===== src/rtl/semaforo_pkg.sv =====
// Shared encodings and default timing for the pedestrian button path of the traffic-light controller.
package semaforo_pkg;

  typedef enum logic [2:0] {
    IDLE     = 3'd0,
    DEBOUNCE = 3'd1,
    ACTIVE   = 3'd2,
    LOCKOUT  = 3'd3,
    RELEASE  = 3'd4
  } state_t;

  // Light controller phase lengths; one full cycle sets the request hold time.
  localparam int unsigned VERDE_CYCLES    = 2;
  localparam int unsigned AMARELO_CYCLES  = 4;
  localparam int unsigned VERMELHO_CYCLES = 3;

  localparam int unsigned DEB_DEFAULT  = 4;
  localparam int unsigned HOLD_DEFAULT = VERDE_CYCLES + AMARELO_CYCLES + VERMELHO_CYCLES;
  localparam int unsigned LOCK_DEFAULT = 6;
  localparam int unsigned CNT_W_DEFAULT = 4;

endpackage


===== src/rtl/sync2.sv =====
// Two-flop synchroniser with synchronous reset to 0.
module sync2 (
  input  logic clk,
  input  logic rst,
  input  logic d,
  output logic q
);

  logic meta;

  always_ff @(posedge clk) begin
    if (rst) begin
      meta <= 1'b0;
      q    <= 1'b0;
    end else begin
      meta <= d;
      q    <= meta;
    end
  end

endmodule


===== src/rtl/botao_cond.sv =====
// Push-button conditioner: debounce, fixed-length bt pulse, lockout until release.
// Define BOTAO_SYNC_EN to place a 2-flop synchroniser on bt_raw.
module botao_cond
  import semaforo_pkg::*;
#(
  parameter int unsigned DEB_CYCLES  = DEB_DEFAULT,
  parameter int unsigned HOLD_CYCLES = HOLD_DEFAULT,
  parameter int unsigned LOCK_CYCLES = LOCK_DEFAULT,
  parameter int unsigned CNT_W       = CNT_W_DEFAULT
) (
  input  logic clk,
  input  logic rst,
  input  logic bt_raw,
  output logic bt,
  output logic lock
);

  localparam logic [CNT_W-1:0] DEB_LAST  = CNT_W'(DEB_CYCLES - 1);
  localparam logic [CNT_W-1:0] HOLD_LAST = CNT_W'(HOLD_CYCLES - 1);
  localparam logic [CNT_W-1:0] LOCK_LAST = CNT_W'(LOCK_CYCLES - 1);

  logic             s;
  state_t           state, state_nx;
  logic [CNT_W-1:0] cnt, cnt_nx;
  logic             bt_nx, lock_nx;

`ifdef BOTAO_SYNC_EN
  sync2 u_sync (
    .clk (clk),
    .rst (rst),
    .d   (bt_raw),
    .q   (s)
  );
`else
  assign s = bt_raw;
`endif

  always_ff @(posedge clk) begin
    if (rst) begin
      state <= IDLE;
      cnt   <= '0;
      bt    <= 1'b0;
      lock  <= 1'b0;
    end else begin
      state <= state_nx;
      cnt   <= cnt_nx;
      bt    <= bt_nx;
      lock  <= lock_nx;
    end
  end

  // Outputs are registered from the next-state decode so they line up with the state.
  always_comb begin
    state_nx = state;
    cnt_nx   = cnt;
    case (state)
      IDLE: begin
        if (s) begin
          state_nx = DEBOUNCE;
          cnt_nx   = '0;
        end
      end
      DEBOUNCE: begin
        if (!s) begin
          state_nx = IDLE;
          cnt_nx   = '0;
        end else if (cnt == DEB_LAST) begin
          state_nx = ACTIVE;
          cnt_nx   = '0;
        end else begin
          cnt_nx = cnt + CNT_W'(1);
        end
      end
      ACTIVE: begin
        if (cnt == HOLD_LAST) begin
          state_nx = LOCKOUT;
          cnt_nx   = '0;
        end else begin
          cnt_nx = cnt + CNT_W'(1);
        end
      end
      LOCKOUT: begin
        if (cnt == LOCK_LAST) begin
          state_nx = s ? RELEASE : IDLE;
          cnt_nx   = '0;
        end else begin
          cnt_nx = cnt + CNT_W'(1);
        end
      end
      RELEASE: begin
        if (!s) begin
          state_nx = IDLE;
        end
      end
      default: begin
        state_nx = IDLE;
        cnt_nx   = '0;
      end
    endcase
    bt_nx   = (state_nx == ACTIVE);
    lock_nx = (state_nx == LOCKOUT) || (state_nx == RELEASE);
  end

endmodule


===== config.mk =====
export PLATFORM = asap7
export DESIGN_NAME = botao_cond
export DESIGN_NICKNAME = d
export VERILOG_FILES = /design/src/rtl/semaforo_pkg.sv /design/src/rtl/sync2.sv /design/src/rtl/botao_cond.sv
export SDC_FILE = /design/constraint.sdc
export NUM_CORES = 1
export LEC_CHECK = 0
export BUFFER_PORTS_ARGS = -buffer_cell BUFx2_ASAP7_75t_R
export CAP_MARGIN = 20
export CORE_UTILIZATION = 42
export CORNER = BC
export DETAILED_ROUTE_END_ITERATION = 16
export MAX_ROUTING_LAYER = M5
export SYNTH_ARGS = -nofsm -noshare
export SYNTH_HDL_FRONTEND = slang
export SYNTH_HIERARCHICAL = 1
export SYNTH_MINIMUM_KEEP_SIZE = 0
export SYNTH_SLANG_ARGS = --single-unit
export TNS_END_PERCENT = 100

===== constraint.sdc =====
# times in ps, capacitances in fF
create_clock -name clk -period 180 [get_ports clk]
set_input_delay 45 -clock clk [delete_from_list [all_inputs] [get_ports clk]]
set_output_delay 45 -clock clk [all_outputs]
set_load 2 [all_outputs]

==> impl_metrics.py, run 1 <==
metrics = {
    "status": {
        "status": "complete, no violations",
    },
    "finish": {
        "layout.cells.most_common": "DFFHQNx1",
        "seqCellArea_sq_um": 2.62,
        "layout.nets": 76,
        "final-instance-count-excl-fill": 104,
        "final.fill_count": 101,
        "final_cell_mix": "DFFHQNx1, BUFx2, INVx1",
        "area.growth.synth_to_final_pct": 17.9,
        "multi_input_gate_area_in_the_final_layout_sq_um": 4.80,
        "antenna_cells_inserted": 0,
        "postLayoutCoreUtil_pct": 50.8,
        "post_route_cells_drive_above_1_share_pct": 47.2,
    },
    "critical_path": {
        "cp_top_family": "flip-flops",
        "critical_path.endpoint_type": "register",
        "reg2reg_depth": 5,
        "cp.required_ps": 203,
        "timing.critical_path.slowest_stage_cell": "DFFHQNx1",
        "critical_path_peak_fanout": 7,
        "critPathLaunchType": "register",
        "worstReg2RegStart": "state[1]",
        "worst_path_largest_cell_delay_ps": 55,
        "crit_type": "register to register",
        "path_cells": "INVx2 > AND5x1 > AO21x1 > AO221x2 > AND2x2",
        "rr_endpoint": "state[0]",
        "worst-r2r-setup-slack_ps": 17,
        "timing.critical_path.arrival_ps": 186,
        "timing.critical_path.buf_inv": 1,
    },
    "global_route": {
        "gr-usage-all-layers_pct": 5.43,
        "overflow": 0,
        "wire_length_of_the_first_global_routing_pass_um": 216,
        "top_usage_layer": "M2",
        "grt_start_max_net_pins": 9,
        "first_global_vias": 540,
        "grt_use_m4_pct": 1.02,
        "grt_util_m3_pct": 7.56,
        "gr-usage-m2_pct": 8.94,
    },
    "yosys": {
        "synth_simple_gate_area_share_pct": 29.6,
        "syn-instance-count": 64,
        "netlist_cell_types": 25,
        "netlist_area_sq_um": 8.14,
        "average_size_of_a_mapped_cell_sq_um": 0.127,
        "post_synthesis_share_of_cell_area_spent_on_xor_and_xnor_gates_pct": 8.06,
        "synthesis.nets": 67,
        "sequential_element_share_of_the_synthesized_area_pct": 32.3,
        "ys_warn_count": 32,
        "combinational_family_with_the_most_area_after_synthesis": "simple AND/OR/NAND/NOR gates",
        "synth_fa_ha_area_share_pct": 0,
        "fraction_of_the_mapped_netlist_area_in_compound_gates_pct": 21.3,
        "ys_ff_latch": 9,
    },
    "hold_path": {
        "min-delay-path-class": "input pin to register",
        "hold_path_end": "bt",
        "hold_path_depth": 2,
        "worstHoldStart": "rst",
    },
    "pwr": {
        "power.density_cell_area_nw_per_um2": 16700,
        "static-leakage-power_uw": 0.00596,
        "fin_total_pwr_uw": 160,
        "vdd.ir_drop.worst_uv": 4470,
    },
    "placed_design": {
        "place.detailed.instances": 100,
        "place.port_buffers": 4,
        "hpwlAfterDp_um": 97.8,
        "routability_driven_placement_congestion_ratio": 0.497,
    },
    "clock_network": {
        "cts_post_setup_buffers_inserted": 0,
        "numCtsBuffers": 3,
        "root_buffer": "BUFx2",
        "clockBufferDepth": 2,
        "htree_num_levels": 1,
        "cts.repair.resized": 0,
        "worstSkewPairLatency_ps": 29,
        "cts_tree": "built",
        "cts_clock_pin_slew_for_the_worst_setup_and_hold_paths_ps": 13,
        "numClockSinks": 9,
        "cts_hold_repair.buffers": 0,
    },
    "timing": {
        "fin_tns_setup_ps": 0,
        "setup_viol_count_final": 0,
        "fin_crit_ps": 163,
        "timing.final.crit_share_pct": 90.7,
        "final-hold-violation-count": 0,
        "normalized_max_slew_margin_pct": 83.9,
        "clock_skew_ps": 1.66,
        "timing_worst_slew_pin_value_ps": 51.4,
        "unrepaired_setup_endpoints_after_global_routing": "false",
        "final-max-slew-violation-count": 0,
        "fin_hold_ws_ps": 25.3,
        "fmax_ghz": 6.12,
    },
    "detailed_routing": {
        "num_vias": 541,
        "drt_pre_antenna_iters": 2,
        "number_of_routed_nets_with_antenna_violations": 0,
        "routed_wire_length_per_instance_um": 1.17,
        "detail_route.iter0.violations": 4,
        "remaining_drc_errors": 0,
        "postRouteWirelength_um": 122,
        "vias_per_cell": 5.20,
    },
    "die": {
        "top_level_ports": 5,
        "die_area_sq_um": 41.0,
        "die_h_um": 6.40,
        "fp.coreArea_sq_um": 18.9,
        "dieWidth_um": 6.40,
        "start_util_pct": 43.1,
        "placementRows": 16,
    },
    "run": {
        "maxCapViolCount": 0,
    },
}
## stage by stage
| step | cell area (sq um) | setup WS (ps) |
|---|---|---|
| floorplan | 8.14 | 19.8 |
| finish | 9.59 | 16.7 |
| global route | 9.59 | 10.3 |
| detailed placement | 9.30 | 12.3 |
| CTS | 9.59 | 17.4 |
| global placement | 9.30 | 12.1 |
## worst register-to-register path, delay by kind of cell (launching register included)
kind / cells / stage delay [ps]
buffers and inverters: 1 / 14
DFF: 1 / 55
and+or+nand+nor: 2 / 49
AOI/OAI and AO/OA: 2 / 40
## kinds of logic after synthesis
group,Yosys count
xor+xnor,4
compound gates,15
simple gates,24
buf+inv,12
flops,9
## Yosys cell counts
| cell | n | area share [%] |
|---|---|---|
| AND3x1 | 3 | 3.2 |
| DFFHQNx1 | 9 | 32 |
| OR4x2 | 1 | 1.4 |
| AOI211x1 | 1 | 2.2 |
| OA21x2 | 6 | 7.5 |
| OR3x1 | 2 | 2.2 |
| INVx2 | 3 | 2.2 |
| XNOR2x1 | 1 | 2.2 |
| NAND2x1 | 4 | 4.3 |
| AOI21x1 | 1 | 1.4 |
| XOR2x2 | 1 | 2.0 |
| AO221x2 | 1 | 2.0 |
| BUFx3 | 1 | 1.1 |
| AO21x1 | 2 | 2.2 |
| OR4x1 | 1 | 1.3 |
| OAI22x1 | 1 | 1.8 |
| NOR2x1 | 4 | 4.3 |
| XNOR2x2 | 2 | 3.9 |
| AND3x4 | 2 | 5.0 |
| AND5x1 | 1 | 1.4 |
| OAI21x1 | 1 | 1.4 |
| OA211x2 | 2 | 2.9 |
| AND2x2 | 6 | 6.5 |
| BUFx6f | 1 | 1.8 |
| INVx1 | 7 | 3.8 |
## state kept, by name, summed over array words and instances (netlist names)
signal,cells
bt,1
cnt,4
lock,1
state,3
## layout make-up
| cell class | count | share of cell area (%) |
|---|---|---|
| multi-input cells | 43 | 50.0 |
| flip-flops and latches | 9 | 27.4 |
| well taps | 32 | 9.73 |
| inverters | 10 | 5.02 |
| repair buffers | 6 | 4.86 |
| clock buffers | 4 | 3.04 |
## metal layers
| layer | vias up | wire, um |
|---|---|---|
| M1 | 228 | - |
| M2 | 282 | 53 |
| M3 | 24 | 55 |
| M4 | 7 | 6 |
| M5 | 0 | 7 |
| M6 | 0 | 0 |
| M7 | - | 0 |
## worst max-delay path by stage
stage | end | slack, ps | cells past startpoint | startpoint
6_report | state[0] | 17 | 5 | state[1]
4_1_cts | state[0] | 17 | 5 | state[1]
2_1_floorplan | state[0] | 20 | 5 | state[1]
3_5_place_dp | state[0] | 12 | 5 | state[1]
3_3_place_gp | state[0] | 12 | 5 | state[1]
5_1_grt | state[0] | 10 | 5 | state[1]
## power breakdown
group	total (uW)	internal [uW]	switching (uW)
registers	80.0	77.5	2.48
logic	23.2	12.7	10.5
clock network	56.6	29.4	27.2
total	160	120	40.2
No activity file was read; power rests on OpenSTA's default activity.
==> run 2, diff against run 1 <==
- CORE_MARGIN: not set -> 1.2
==> run 2 against run 1 <==
Routed wire length rose by 2.5%. Design area decreased by 1.5%. Global-route usage shrank 0.34 points. Sequential share of layout area is 0.42 points higher. Combinational power decreased by 15%. Sequential cell count is the same. Sequential power rose by 1%. Largest cell class unchanged. Critical path type unchanged. Count of clock-buffer cells in the layout unchanged. Clock power is 0.9% higher.
==> impl_metrics.py, run 2 (synthesis gave the netlist of run 1 again) <==
metrics = {
    "global_route": {
        "wire_length_of_the_first_global_routing_pass_um": 217,
        "first_global_vias": 505,
        "overflow": 0,
        "gr-usage-all-layers_pct": 5.09,
        "grt_start_max_net_pins": 10,
    },
    "clock_network": {
        "cts_clock_pin_slew_for_the_worst_setup_and_hold_paths_ps": 14,
        "cts_hold_repair.buffers": 0,
        "clockBufferDepth": 2,
        "cts_post_setup_buffers_inserted": 0,
        "cts_tree": "built",
        "numClockSinks": 9,
        "root_buffer": "BUFx2",
        "cts.repair.resized": 0,
        "numCtsBuffers": 3,
        "htree_num_levels": 1,
        "worstSkewPairLatency_ps": 29,
    },
    "finish": {
        "top_register": "cnt",
        "post_route_cells_drive_above_1_share_pct": 46.5,
        "final_cell_mix": "DFFHQNx1, BUFx2, INVx1",
        "layout.cells.most_common": "DFFHQNx1",
        "largest_register_ffs": 4,
        "layout.nets": 75,
        "finalInstanceArea_sq_um": 9.45,
        "area.growth.synth_to_final_pct": 16.1,
        "leading_registers_by_flop_count": "cnt (4), state (3)",
        "antenna_cells_inserted": 0,
    },
    "critical_path": {
        "critical_path.endpoint_type": "register",
        "critical_path_launch_point": "state[1]",
        "reg2reg_depth": 5,
        "worstReg2RegStart": "state[1]",
        "crit_type": "register to register",
        "worst_path_largest_cell_delay_ps": 54,
        "timing.critical_path.arrival_ps": 183,
        "critical_path_peak_fanout": 7,
        "cp-endpoint": "state[0]",
        "worst-r2r-setup-slack_ps": 20,
        "rr_endpoint": "state[0]",
        "cp.required_ps": 203,
        "timing.critical_path.slowest_stage_cell": "DFFHQNx1",
        "critPathLaunchType": "register",
        "path_cells": "INVx2 > AND5x1 > AO21x1 > AO221x2 > AND2x2",
    },
    "die": {
        "top_level_ports": 5,
        "dieWidth_um": 6.80,
        "start_util_pct": 46.5,
        "placementRows": 15,
        "fp.coreArea_sq_um": 17.5,
        "die_area_sq_um": 46.3,
        "die_h_um": 6.80,
    },
    "detailed_routing": {
        "number_of_routed_nets_with_antenna_violations": 0,
        "remaining_drc_errors": 0,
        "detail_route.iter0.violations": 10,
        "vias_per_cell": 5.29,
        "postRouteWirelength_um": 125,
        "routed_wire_length_per_instance_um": 1.24,
        "drt_pre_antenna_iters": 2,
        "num_vias": 534,
    },
    "pwr": {
        "vdd.ir_drop.worst_uv": 4470,
        "static-leakage-power_uw": 0.00590,
        "fin_total_pwr_uw": 158,
        "power.density_cell_area_nw_per_um2": 16700,
    },
    "timing": {
        "setup_viol_count_final": 0,
        "fin_tns_setup_ps": 0,
        "clock_skew_ps": 1.38,
        "unrepaired_setup_endpoints_after_global_routing": "false",
        "fmax_ghz": 6.24,
        "fin_hold_ws_ps": 25.4,
        "timing.final.crit_share_pct": 89.0,
        "fin_crit_ps": 160,
        "final-hold-violation-count": 0,
        "timing_worst_slew_pin_value_ps": 54.8,
        "normalized_max_slew_margin_pct": 82.9,
        "setup_ws_ps": 19.8,
        "final-max-slew-violation-count": 0,
    },
    "placed_design": {
        "hpwlAfterDp_um": 102,
        "post-place-ws_ps": 15.5,
        "placedInstanceArea_sq_um": 9.16,
        "place.port_buffers": 4,
        "routability_driven_placement_congestion_ratio": 0.500,
    },
    "run": {
        "maxCapViolCount": 0,
    },
    "hold_path": {
        "min-delay-path-class": "input pin to register",
    },
    "status": {
        "status": "complete, no violations",
    },
}
run 2: cell type report:
type	instances	area [sq um]
Inverter	10	0.481
Fill cell	112	8.05
Timing Repair Buffer	5	0.379
Multi-Input combinational cell	43	4.80
Sequential cell	9	2.62
Clock buffer	4	0.292
Tap cell	30	0.875
run 2: power breakdown:
part           total [uW]  internal, uW  switching [uW]  leakage [uW]
Clock                57.1          29.4            27.7      0.000174
Sequential           81.2          77.5            3.70       0.00148
Combinational        19.8          11.0            8.77       0.00425
Total                 158           118            40.1       0.00590
run 2: worst min path at each step:
stage | from | to | slack, ps | cells past startpoint
after floorplan | rst | bt | 40 | 1
after global placement | cnt[3] | cnt[3] | 50 | 2
after detailed placement | cnt[3] | cnt[3] | 50 | 2
after CTS | rst | bt | 26 | 2
after global routing | rst | bt | 26 | 2
final | rst | bt | 25 | 2
run 2: per-stage QoR:
step | cells | utilization [%]
CTS | 101 | 54.0
global placement | 97 | 52.3
global route | 101 | 54.0
detailed placement | 97 | 52.3
finish | 101 | 54.0
floorplan | 64 | -
run 2: critical path, delay by kind of cell, from the launching register on:
family	cells	cell delay, ps
buffers and inverters	1	13
DFF	1	54
and+or+nand+nor	2	48
AOI/OAI and AO/OA	2	39
run 2: routing by layer:
metal | vias to the layer above | GRT usage (%) | wire [um]
M1 | 226 | - | -
M7 | - | - | 0
M4 | 5 | 1.71 | 9
M5 | 0 | 1.47 | 2
M3 | 21 | 7.00 | 59
M6 | 0 | - | 0
M2 | 282 | 9.00 | 54
==> run 3, diff against run 2 <==
- clock period: 180 -> 130 ps (I/O delays scaled with it)
==> run 3 against run 2 <==
The run now ends with setup timing unresolved. Utilization up 9.4 points. Sequential share of layout area decreased by 3.6 points. Clock skew up 0.12 ps. Clock power is 35% higher. Sequential cell count did not move. Die area is the same. Sequential power grew 35%. Maximum frequency increased by 6.3%. Non-clock buffer count up 16. Register-to-register slack got worse by 41 ps. Global-route usage is 0.95 points higher. Critical endpoint is now bt. Largest cell class unchanged. Largest power group unchanged. Highest routed layer unchanged.
==> impl_metrics.py, run 3 (synthesis gave the netlist of run 1 again) <==
metrics = {
    "finish": {
        "leading_registers_by_flop_count": "cnt (4), state (3)",
        "final_cell_mix": "BUFx3, BUFx2, INVx1",
        "area.growth.synth_to_final_pct": 36.4,
        "final.fill_count": 86,
        "multi_input_gate_area_in_the_final_layout_sq_um": 4.87,
        "post_route_cells_drive_above_1_share_pct": 63.2,
        "antenna_cells_inserted": 0,
        "layout.nets": 91,
        "layout.cells.most_common": "BUFx3",
        "largest_register_ffs": 4,
        "top_register": "cnt",
        "seqCellArea_sq_um": 2.68,
        "postLayoutCoreUtil_pct": 63.4,
    },
    "timing": {
        "setup_ws_ps": -20.8,
        "clock_skew_ps": 1.50,
        "normalized_max_slew_margin_pct": 90.5,
        "final-hold-violation-count": 0,
        "unrepaired_setup_endpoints_after_global_routing": "true",
        "timing_worst_slew_pin_value_ps": 30.5,
        "fin_crit_ps": 151,
        "timing.final.crit_share_pct": 116,
        "setup_viol_count_final": 9,
        "final-max-slew-violation-count": 0,
        "fmax_ghz": 6.63,
    },
    "placed_design": {
        "routability_driven_placement_congestion_ratio": 0.480,
        "place.port_buffers": 4,
        "post-place-ws_ps": -23.6,
        "hpwlAfterDp_um": 110,
    },
    "global_route": {
        "wire_length_of_the_first_global_routing_pass_um": 258,
        "overflow": 0,
        "first_global_vias": 601,
        "grt_start_max_net_pins": 9,
        "gr-usage-all-layers_pct": 6.04,
    },
    "clock_network": {
        "root_buffer": "BUFx2",
        "clockBufferDepth": 2,
        "cts_tree": "built",
        "cts_clock_pin_slew_for_the_worst_setup_and_hold_paths_ps": 13,
        "cts_hold_repair.buffers": 0,
        "numClockSinks": 9,
        "numCtsBuffers": 3,
        "worstSkewPairLatency_ps": 29,
        "htree_num_levels": 1,
    },
    "critical_path": {
        "cp.required_ps": 149,
        "crit_type": "register to register",
        "critical_path_peak_fanout": 5,
        "timing.critical_path.arrival_ps": 170,
        "worst-r2r-setup-slack_ps": -21,
        "critPathLaunchType": "register",
        "critical_path.endpoint_type": "register",
    },
    "die": {
        "start_util_pct": 46.5,
        "fp.coreArea_sq_um": 17.5,
        "dieWidth_um": 6.80,
        "die_h_um": 6.80,
        "die_area_sq_um": 46.3,
        "placementRows": 15,
        "top_level_ports": 5,
    },
    "status": {
        "violations_in_the_final_reports": "setup timing",
        "status": "complete, but fails checks",
    },
    "detailed_routing": {
        "number_of_routed_nets_with_antenna_violations": 0,
        "num_vias": 600,
        "remaining_drc_errors": 0,
        "routed_wire_length_per_instance_um": 1.18,
        "vias_per_cell": 5.13,
        "detail_route.iter0.violations": 17,
        "drt_pre_antenna_iters": 2,
        "postRouteWirelength_um": 138,
    },
    "run": {
        "maxCapViolCount": 0,
    },
    "pwr": {
        "static-leakage-power_uw": 0.00841,
        "power.share.clock_pct": 33.8,
        "switching_power_uw": 56.3,
        "switching_share_pct": 24.7,
        "p_seq_share_pct": 48.2,
        "fin_total_pwr_uw": 228,
        "pwr-share-comb_pct": 18.0,
        "power.density_cell_area_nw_per_um2": 20600,
        "vdd.ir_drop.worst_uv": 7270,
        "cell_internal_pwr_uw": 172,
    },
    "hold_path": {
        "min-delay-path-class": "input pin to register",
    },
}
## run 3: routing by layer
layer	wire, um	global-route usage, %	part of all wire [%]	vias to the layer above
M1	-	-	-	258
M7	0	-	0	-
M3	70	8.97	51	16
M6	0	-	0	0
M5	2	1.76	1.4	0
M4	8	2.38	5.8	10
M2	56	9.59	41	316
## run 3: path summary, 6_finish.rpt
path             from     end  depth (start not counted)
max          state[1]      bt                          6
min               rst      bt                          2
max reg2reg  state[1]      bt                          6
min reg2reg    cnt[3]  cnt[3]                          3
## run 3: area by class of cell
class / count / share of cell area, %
clock buffer: 4 / 2.63
inverter: 10 / 4.34
multi-input combinational: 43 / 43.9
sequential: 9 / 24.2
tap: 30 / 7.88
timing repair buffer: 21 / 17.1
## run 3: worst max-delay path: stages (launching register included)
cell and delay [ps]:
DFFHQNx2 46, BUFx6f 17, AND3x4 19, NAND2x2 7, NOR2x1 11, AO221x2 30, AOI211x1 10
## run 3: repair_timing
action                                  4_1_cts  5_1_grt
setup buffers                                 4        0
endpoints found under the setup margin        9        9
cloned                                        0        0
resized for setup                             5        0
pin swaps                                     4        2
## run 3: power groups by stage
stage,clock network (uW),registers (uW),logic (uW)
2_1_floorplan,0,114,26.1
3_3_place_gp,0,113,39.6
3_5_place_dp,0,113,39.7
4_1_cts,78.8,110,40.9
5_1_grt,82.8,110,43.1
6_report,77.0,110,41.0
## run 3: through the flow
step	setup TNS (ps)	cells	hold slack (ps)	cell area [sq um]
floorplan	-141	64	27.8	8.18
global placement	-169	109	44.5	10.3
detailed placement	-168	109	44.8	10.3
CTS	-133	117	13.7	11.1
global route	-173	117	14.5	11.1
finish	-137	117	14.3	11.1
